**config.mk**
```make
export PLATFORM = asap7
export DESIGN_NAME = ex_stage_bru
export DESIGN_NICKNAME = d
export VERILOG_FILES = /design/src/rtl/ex_stage_bru_pkg.sv /design/src/rtl/ex_stage_bru_pred_table.sv /design/src/rtl/ex_stage_bru.sv
export SDC_FILE = /design/constraint.sdc
export NUM_CORES = 2
export LEC_CHECK = 0
export BUFFER_PORTS_ARGS = -buffer_cell BUFx3_ASAP7_75t_R
export CORE_MARGIN = 0.5
export CORE_UTILIZATION = 40
export CORNER = TC
export DETAILED_ROUTE_END_ITERATION = 10
export PLACE_DENSITY_LB_ADDON = 0.08
export SLEW_MARGIN = 15
export SYNTH_ARGS = -nofsm -noshare
export SYNTH_HDL_FRONTEND = slang
export SYNTH_SLANG_ARGS = --single-unit
```
**constraint.sdc**
```tcl
# times in ps, capacitances in fF
create_clock -name clk -period 1520 [get_ports clk]
set_input_delay 76 -clock clk [delete_from_list [all_inputs] [get_ports clk]]
set_output_delay 76 -clock clk [all_outputs]
set_load 2 [all_outputs]
```
**src/rtl/ex_stage_bru_pkg.sv**
```systemverilog
// Shared constants for the EX-stage branch resolution unit and its predictor tables.
package ex_stage_bru_pkg;

  // Default class-vector layout
  localparam int BJ_BUS      = 8;
  localparam int BJ_JALR_DEF = 0;

  // 2-bit BHT counter encodings
  localparam logic [1:0] BHT_SNT = 2'b00;
  localparam logic [1:0] BHT_WNT = 2'b01;
  localparam logic [1:0] BHT_WT  = 2'b10;
  localparam logic [1:0] BHT_ST  = 2'b11;

  // Why the EX stage is redirecting the front end
  typedef enum logic [1:0] {
    RD_NONE  = 2'd0,
    RD_DIR   = 2'd1,  // direction mispredicted
    RD_TGT   = 2'd2,  // taken as predicted, wrong target
    RD_ALIAS = 2'd3   // BTB hit on a non-branch instruction
  } rd_cause_e;

  // Saturating 2-bit counter step
  function automatic logic [1:0] bht_next(input logic [1:0] c, input logic taken);
    if (taken) return (c == BHT_ST)  ? BHT_ST  : c + 2'd1;
    else       return (c == BHT_SNT) ? BHT_SNT : c - 2'd1;
  endfunction

endpackage

```
**src/rtl/ex_stage_bru_pred_table.sv**
```systemverilog
// BHT + direct-mapped BTB storage: combinational lookup port, one update port.
module ex_stage_bru_pred_table
  import ex_stage_bru_pkg::*;
#(
  parameter int XLEN      = 64,
  parameter int BHT_DEPTH = 64,
  parameter int BTB_DEPTH = 16
) (
  input  logic            clk,
  input  logic            rst_n,
  input  logic [XLEN-1:0] lk_pc,
  output logic            lk_taken,
  output logic [XLEN-1:0] lk_target,
  input  logic [XLEN-1:0] up_pc,
  input  logic            up_bht_en,
  input  logic            up_taken,
  input  logic            up_btb_wr,
  input  logic            up_btb_inv,
  input  logic [XLEN-1:0] up_target
);

  localparam int BHT_IW = $clog2(BHT_DEPTH);
  localparam int BTB_IW = $clog2(BTB_DEPTH);
  localparam int TAG_W  = XLEN - BTB_IW - 2;

  logic [1:0]           bht     [BHT_DEPTH];
  logic [BTB_DEPTH-1:0] btb_vld;
  logic [TAG_W-1:0]     btb_tag [BTB_DEPTH];
  logic [XLEN-1:0]      btb_tgt [BTB_DEPTH];

  logic [BHT_IW-1:0] lk_bi, up_bi;
  logic [BTB_IW-1:0] lk_ti, up_ti;
  logic [TAG_W-1:0]  lk_tag, up_tag;
  logic              lk_hit;
  logic              unused_pc_lsbs;

  // Instructions are word aligned, so pc[1:0] never indexes or tags
  assign unused_pc_lsbs = ^{lk_pc[1:0], up_pc[1:0]};

  assign lk_bi  = lk_pc[BHT_IW+1:2];
  assign up_bi  = up_pc[BHT_IW+1:2];
  assign lk_ti  = lk_pc[BTB_IW+1:2];
  assign up_ti  = up_pc[BTB_IW+1:2];
  assign lk_tag = lk_pc[XLEN-1:BTB_IW+2];
  assign up_tag = up_pc[XLEN-1:BTB_IW+2];

  // Lookup reads registered state only, so a same-cycle update is not visible
  always_comb begin
    lk_hit    = btb_vld[lk_ti] & (btb_tag[lk_ti] == lk_tag);
    lk_taken  = lk_hit & bht[lk_bi][1];
    lk_target = lk_hit ? btb_tgt[lk_ti] : '0;
  end

  // BHT counters train on every resolved branch/jump
  always_ff @(posedge clk or negedge rst_n)
    if (!rst_n)         for (int i = 0; i < BHT_DEPTH; i++) bht[i] <= BHT_WNT;
    else if (up_bht_en) bht[up_bi] <= bht_next(bht[up_bi], up_taken);

  // BTB valid bits: set on taken install, cleared on alias false-hit
  always_ff @(posedge clk or negedge rst_n)
    if (!rst_n)          btb_vld <= '0;
    else if (up_btb_wr)  btb_vld[up_ti] <= 1'b1;
    else if (up_btb_inv) btb_vld[up_ti] <= 1'b0;

  // BTB payload needs no reset; it is qualified by the valid bit
  always_ff @(posedge clk)
    if (up_btb_wr) begin
      btb_tag[up_ti] <= up_tag;
      btb_tgt[up_ti] <= up_target;
    end

endmodule

```
**src/rtl/ex_stage_bru.sv**
```systemverilog
// EX-stage branch/jump resolution: outcome vs prediction, registered redirect,
// predictor training and performance counters.
module ex_stage_bru
  import ex_stage_bru_pkg::*;
#(
  parameter int XLEN      = 64,
  parameter int BJ_W      = BJ_BUS,
  parameter int BJ_JALR   = BJ_JALR_DEF,
  parameter int BHT_DEPTH = 64,
  parameter int BTB_DEPTH = 16,
  parameter int CNT_W     = 32
) (
  input  logic             clk,
  input  logic             rst_n,
  input  logic [XLEN-1:0]  if_pc,
  output logic             if_pred_taken,
  output logic [XLEN-1:0]  if_pred_target,
  input  logic             ex_valid,
  input  logic [XLEN-1:0]  ex_pc,
  input  logic [BJ_W-1:0]  ex_bj_info,
  input  logic [BJ_W-1:0]  ex_bj_data,
  input  logic [XLEN-1:0]  ex_jmp_imm,
  input  logic [XLEN-1:0]  ex_op1,
  input  logic             ex_pred_taken,
  input  logic [XLEN-1:0]  ex_pred_target,
  output logic             redirect_valid,
  output logic [XLEN-1:0]  redirect_pc,
  output logic [CNT_W-1:0] br_cnt,
  output logic [CNT_W-1:0] mis_cnt
);

  logic            is_bj, taken, act, mispred;
  logic [XLEN-1:0] sum, target, next_pc;
  rd_cause_e       cause;

  // Resolve the instruction and classify any mispredict; the shadow cycle
  // behind a redirect is a wrong-path slot and is ignored entirely
  always_comb begin
    is_bj   = |ex_bj_info;
    taken   = |(ex_bj_info & ex_bj_data);
    sum     = ex_jmp_imm + (ex_bj_info[BJ_JALR] ? ex_op1 : ex_pc);
    target  = sum & ~XLEN'(1);
    next_pc = taken ? target : ex_pc + XLEN'(4);
    act     = ex_valid & ~redirect_valid;
    cause   = RD_NONE;
    if (act) begin
      if (~is_bj & ex_pred_taken)                    cause = RD_ALIAS;
      else if (ex_pred_taken != taken)               cause = RD_DIR;
      else if (taken & (ex_pred_target != target))   cause = RD_TGT;
    end
    mispred = (cause != RD_NONE);
  end

  // Redirect pulses the cycle after a mispredict; the PC holds otherwise
  always_ff @(posedge clk or negedge rst_n)
    if (!rst_n) begin
      redirect_valid <= 1'b0;
      redirect_pc    <= '0;
    end else begin
      redirect_valid <= mispred;
      if (mispred) redirect_pc <= next_pc;
    end

  // Performance counters, free-running and wrapping
  always_ff @(posedge clk or negedge rst_n)
    if (!rst_n) begin
      br_cnt  <= '0;
      mis_cnt <= '0;
    end else begin
      br_cnt  <= br_cnt  + CNT_W'(act & is_bj);
      mis_cnt <= mis_cnt + CNT_W'(mispred);
    end

  ex_stage_bru_pred_table #(
    .XLEN      (XLEN),
    .BHT_DEPTH (BHT_DEPTH),
    .BTB_DEPTH (BTB_DEPTH)
  ) u_tbl (
    .clk        (clk),
    .rst_n      (rst_n),
    .lk_pc      (if_pc),
    .lk_taken   (if_pred_taken),
    .lk_target  (if_pred_target),
    .up_pc      (ex_pc),
    .up_bht_en  (act & is_bj),
    .up_taken   (taken),
    .up_btb_wr  (act & is_bj & taken),
    .up_btb_inv (cause == RD_ALIAS),
    .up_target  (target)
  );

endmodule

```
==> impl_metrics.tcl <==
set metrics [dict create \
    place_congestion 0.609 \
    grt_max_degree 112 \
    synth_warnings 1 \
    p_per_area_mw_per_mm2 3570 \
    wl_m4_um 6510 \
    reg2reg_depth 16 \
    overflow 0 \
    die_w_um 65.6 \
    post-cts-setup-buffers 0 \
    dp_hpwl_um 34800 \
    synth-seq-cells 2209 \
    rows 238 \
    cts.sinks 2209 \
    post-synth-top-count-cell "AO21x1" \
    layout-drive-gt1-share 0.282 \
    worst_pin_slew_ps 298 \
    netlist_area_mm2 0.00167 \
    power_w 0.00631 \
    grt_pass1_vias 109000 \
    hold_class "primary input to asynchronous set/reset pin" \
    route.m3.wl_um 27000 \
    worstSetupPathType "primary input to output pin" \
    fin_crit_ps 1051 \
    syn_inst 13400 \
    cp_max_fo 74 \
    vias 129000 \
    synth.avg_cell_area_um2 0.124 \
    ys_async_sr_fraction 0.124 \
    clockRootBuffer "BUFx16f" \
    num-nets-final 13800 \
    routedWlPerCell_um 3.94 \
    end_kind "output pin" \
    maxCapViolations 0 \
    grt_util_all_layers 0.150 \
    synth_ff_type "DFFHQNx1" \
    ant_nets 0 \
    io_buffers 530 \
    grt_first_pass_wirelength_um 76300 \
    crit_arrival_ps 975 \
    yosysTopAreaCell "DFFHQNx1" \
    cts_tree "done" \
    wl_m2_um 21600 \
    area_delta_synth_final_pct 5.98 \
    skew_ps 11.2 \
    die-area_mm2 0.00430 \
    maxSlewViolCount 0 \
    start_util 0.402 \
    synthTopCellsByCount "2555 x AO21x1, 1936 x DFFHQNx1, 1188 x NOR2x1, 1171 x BUFx2, 1135 x INVx1" \
    vias_per_cell 9.01 \
    crit_end "if_pred_target[42]" \
    drc 0 \
    routed_wl_um 56300 \
    cts_buffers 135 \
    cts_max_level 4 \
    critPathLaunchType "primary input" \
    relSlewSlack 0.0692 \
    firstDrtPassIters 4 \
    worstReg2RegStart "redirect_valid$_DFF_PN0_" \
    clk_latency_ps 127 \
    tns_ps 0 \
    clk_pin_slew_ps 16 \
    finalSetupViolCount 0 \
    synth_cell_types 48 \
    leakagePower_nw 1500 \
    hold_viol_final 0 \
    cp-startpoint "if_pc[2]" \
    critPathRequiredTime_ps 1444 \
    rsz0062_at_grt "false" \
    rrSetupSlack_ps 744 \
    status "completed" \
    first_iter_violations 3052 \
    yosysSeqAreaShare 0.401 \
    synthTopCellsByArea "DFFHQNx1 34%, AO21x1 13%, OA211x2 6.9%" \
    multiInputGateArea_um2 863 \
    n_antenna_cell 0 \
    io_pins 534 \
    r2r_end "br_cnt[31]$_DFF_PN0_" \
    vdd_drop_max_v 0.00175 \
    seq_area_um2 668 \
    yosysTopAreaCellShare 0.339 \
    fin_crit_sh 0.691 \
    core_area_mm2 0.00414 \
    fp.dieH_um 65.6 \
    fmax_ghz 0.951 \
    clockBufferDepth 4 \
    fill_cells 20300 \
]
## power by group
part	switching (W)	internal (W)
Combinational	0.000823	0.000955
Sequential	0.000296	0.00254
Clock	0.000659	0.00104
## area by class of cell
class,instances,share of cell area
Multi-Input combinational cell,8913,0.489
Tap cell,716,0.0118
Clock buffer,205,0.0398
Tie cell,274,0.00678
Clock inverter,29,0.00184
Timing Repair Buffer,801,0.0447
Sequential cell,2209,0.378
Inverter,1136,0.0282
## cell families after synthesis
logic type / count (synthesis) / share of synthesized area
flip-flops: 2209 / 0.401
other: 2 / 0.0000525
XOR/XNOR: 276 / 0.0266
buffers and inverters: 2313 / 0.0814
AO/OA/AOI/OAI: 4319 / 0.260
AND/OR/NAND/NOR: 4283 / 0.229
adder cells (fa/ha/maj): 35 / 0.00280
## cell usage in the layout, fill, tap and decap left out, types with 49 or more instances in the layout
master	synthesis	final
AOI22x1	73	73
OR2x2	67	67
AND3x1	361	361
OA211x2	988	988
AND4x1	106	106
DFFASRHQNx1	273	273
BUFx24	0	146
TIEHIx1	1	273
OAI21x1	71	71
BUFx3	5	659
AO21x1	2555	2555
BUFx2	1171	84
OA21x2	310	310
AO32x1	49	49
OR3x1	346	346
OR4x1	71	71
XNOR2x2	124	124
DFFHQNx1	1936	1936
AND2x2	1069	1069
NOR2x1	1188	1188
AOI21x1	131	131
XOR2x2	151	151
NAND2x1	1011	1011
INVx1	1135	1130
## metrics by stage
| step | setup WS [ps] | hold slack, ps | cell area [um^2] | std cells | util |
|---|---|---|---|---|---|
| final | 469 | 20.3 | 1770 | 14300 | 0.426 |
| after CTS | 538 | 0.0254 | 1760 | 14300 | 0.425 |
| after global placement | 429 | 51.3 | 1680 | 14000 | 0.406 |
| after global routing | 479 | 16.1 | 1770 | 14300 | 0.426 |
| after floorplan | 719 | 49.3 | 1680 | 13700 | - |
| after detailed placement | 419 | 51.9 | 1680 | 14000 | 0.406 |
## metal layers
metal  share of wire  track usage  vias to the layer above
M7                 0            0                        -
M3              0.48        0.308                     9220
M6           0.00064     0.000870                        0
M5             0.022       0.0220                       10
M4              0.12       0.0442                      846
M2              0.38        0.355                    73800
M1                 -            -                    44800
## registers in the layout (all words and copies together) (netlist names)
signal and cells:
u_tbl.bht 128, redirect_pc 64, u_tbl.btb_tag 928, u_tbl.btb_vld 16, redirect_valid 1, br_cnt 32
u_tbl.btb_tgt 1008, mis_cnt 32
## repair_timing
item,4_1_cts,5_1_grt
hold buffers,68,0
endpoints found under the setup margin,0,0
hold endpoints to repair,561,0
## worst min-delay path by stage
stage / start / to
global route: ex_pc[28] / u_tbl.btb_tag[9][22]$_DFFE_PP_
finish: rst_n / mis_cnt[25]$_DFF_PN0_
detailed placement: u_tbl.btb_tgt[5][29]$_DFFE_PP_ / u_tbl.btb_tgt[5][29]$_DFFE_PP_
global placement: u_tbl.btb_tgt[1][18]$_DFFE_PP_ / u_tbl.btb_tgt[1][18]$_DFFE_PP_
CTS: rst_n / mis_cnt[25]$_DFF_PN0_
floorplan: rst_n / u_tbl.bht[0]$_DFFE_PN1P_
## critical path, cell delays in order
cell     delay [ps]
BUFx12           28
BUFx6f           42
BUFx24           59
BUFx3            96
OA211x2          80
INVx1            11
OA21x2           22
OA211x2          27
AO21x1           43
OAI22x1          22
OR4x1            40
OR5x1            43
INVx1            11
AND4x1           31
BUFx3            30
BUFx6f           51
AND4x1           64
BUFx3            25
Note: power is estimated with default switching activity, not from simulation.
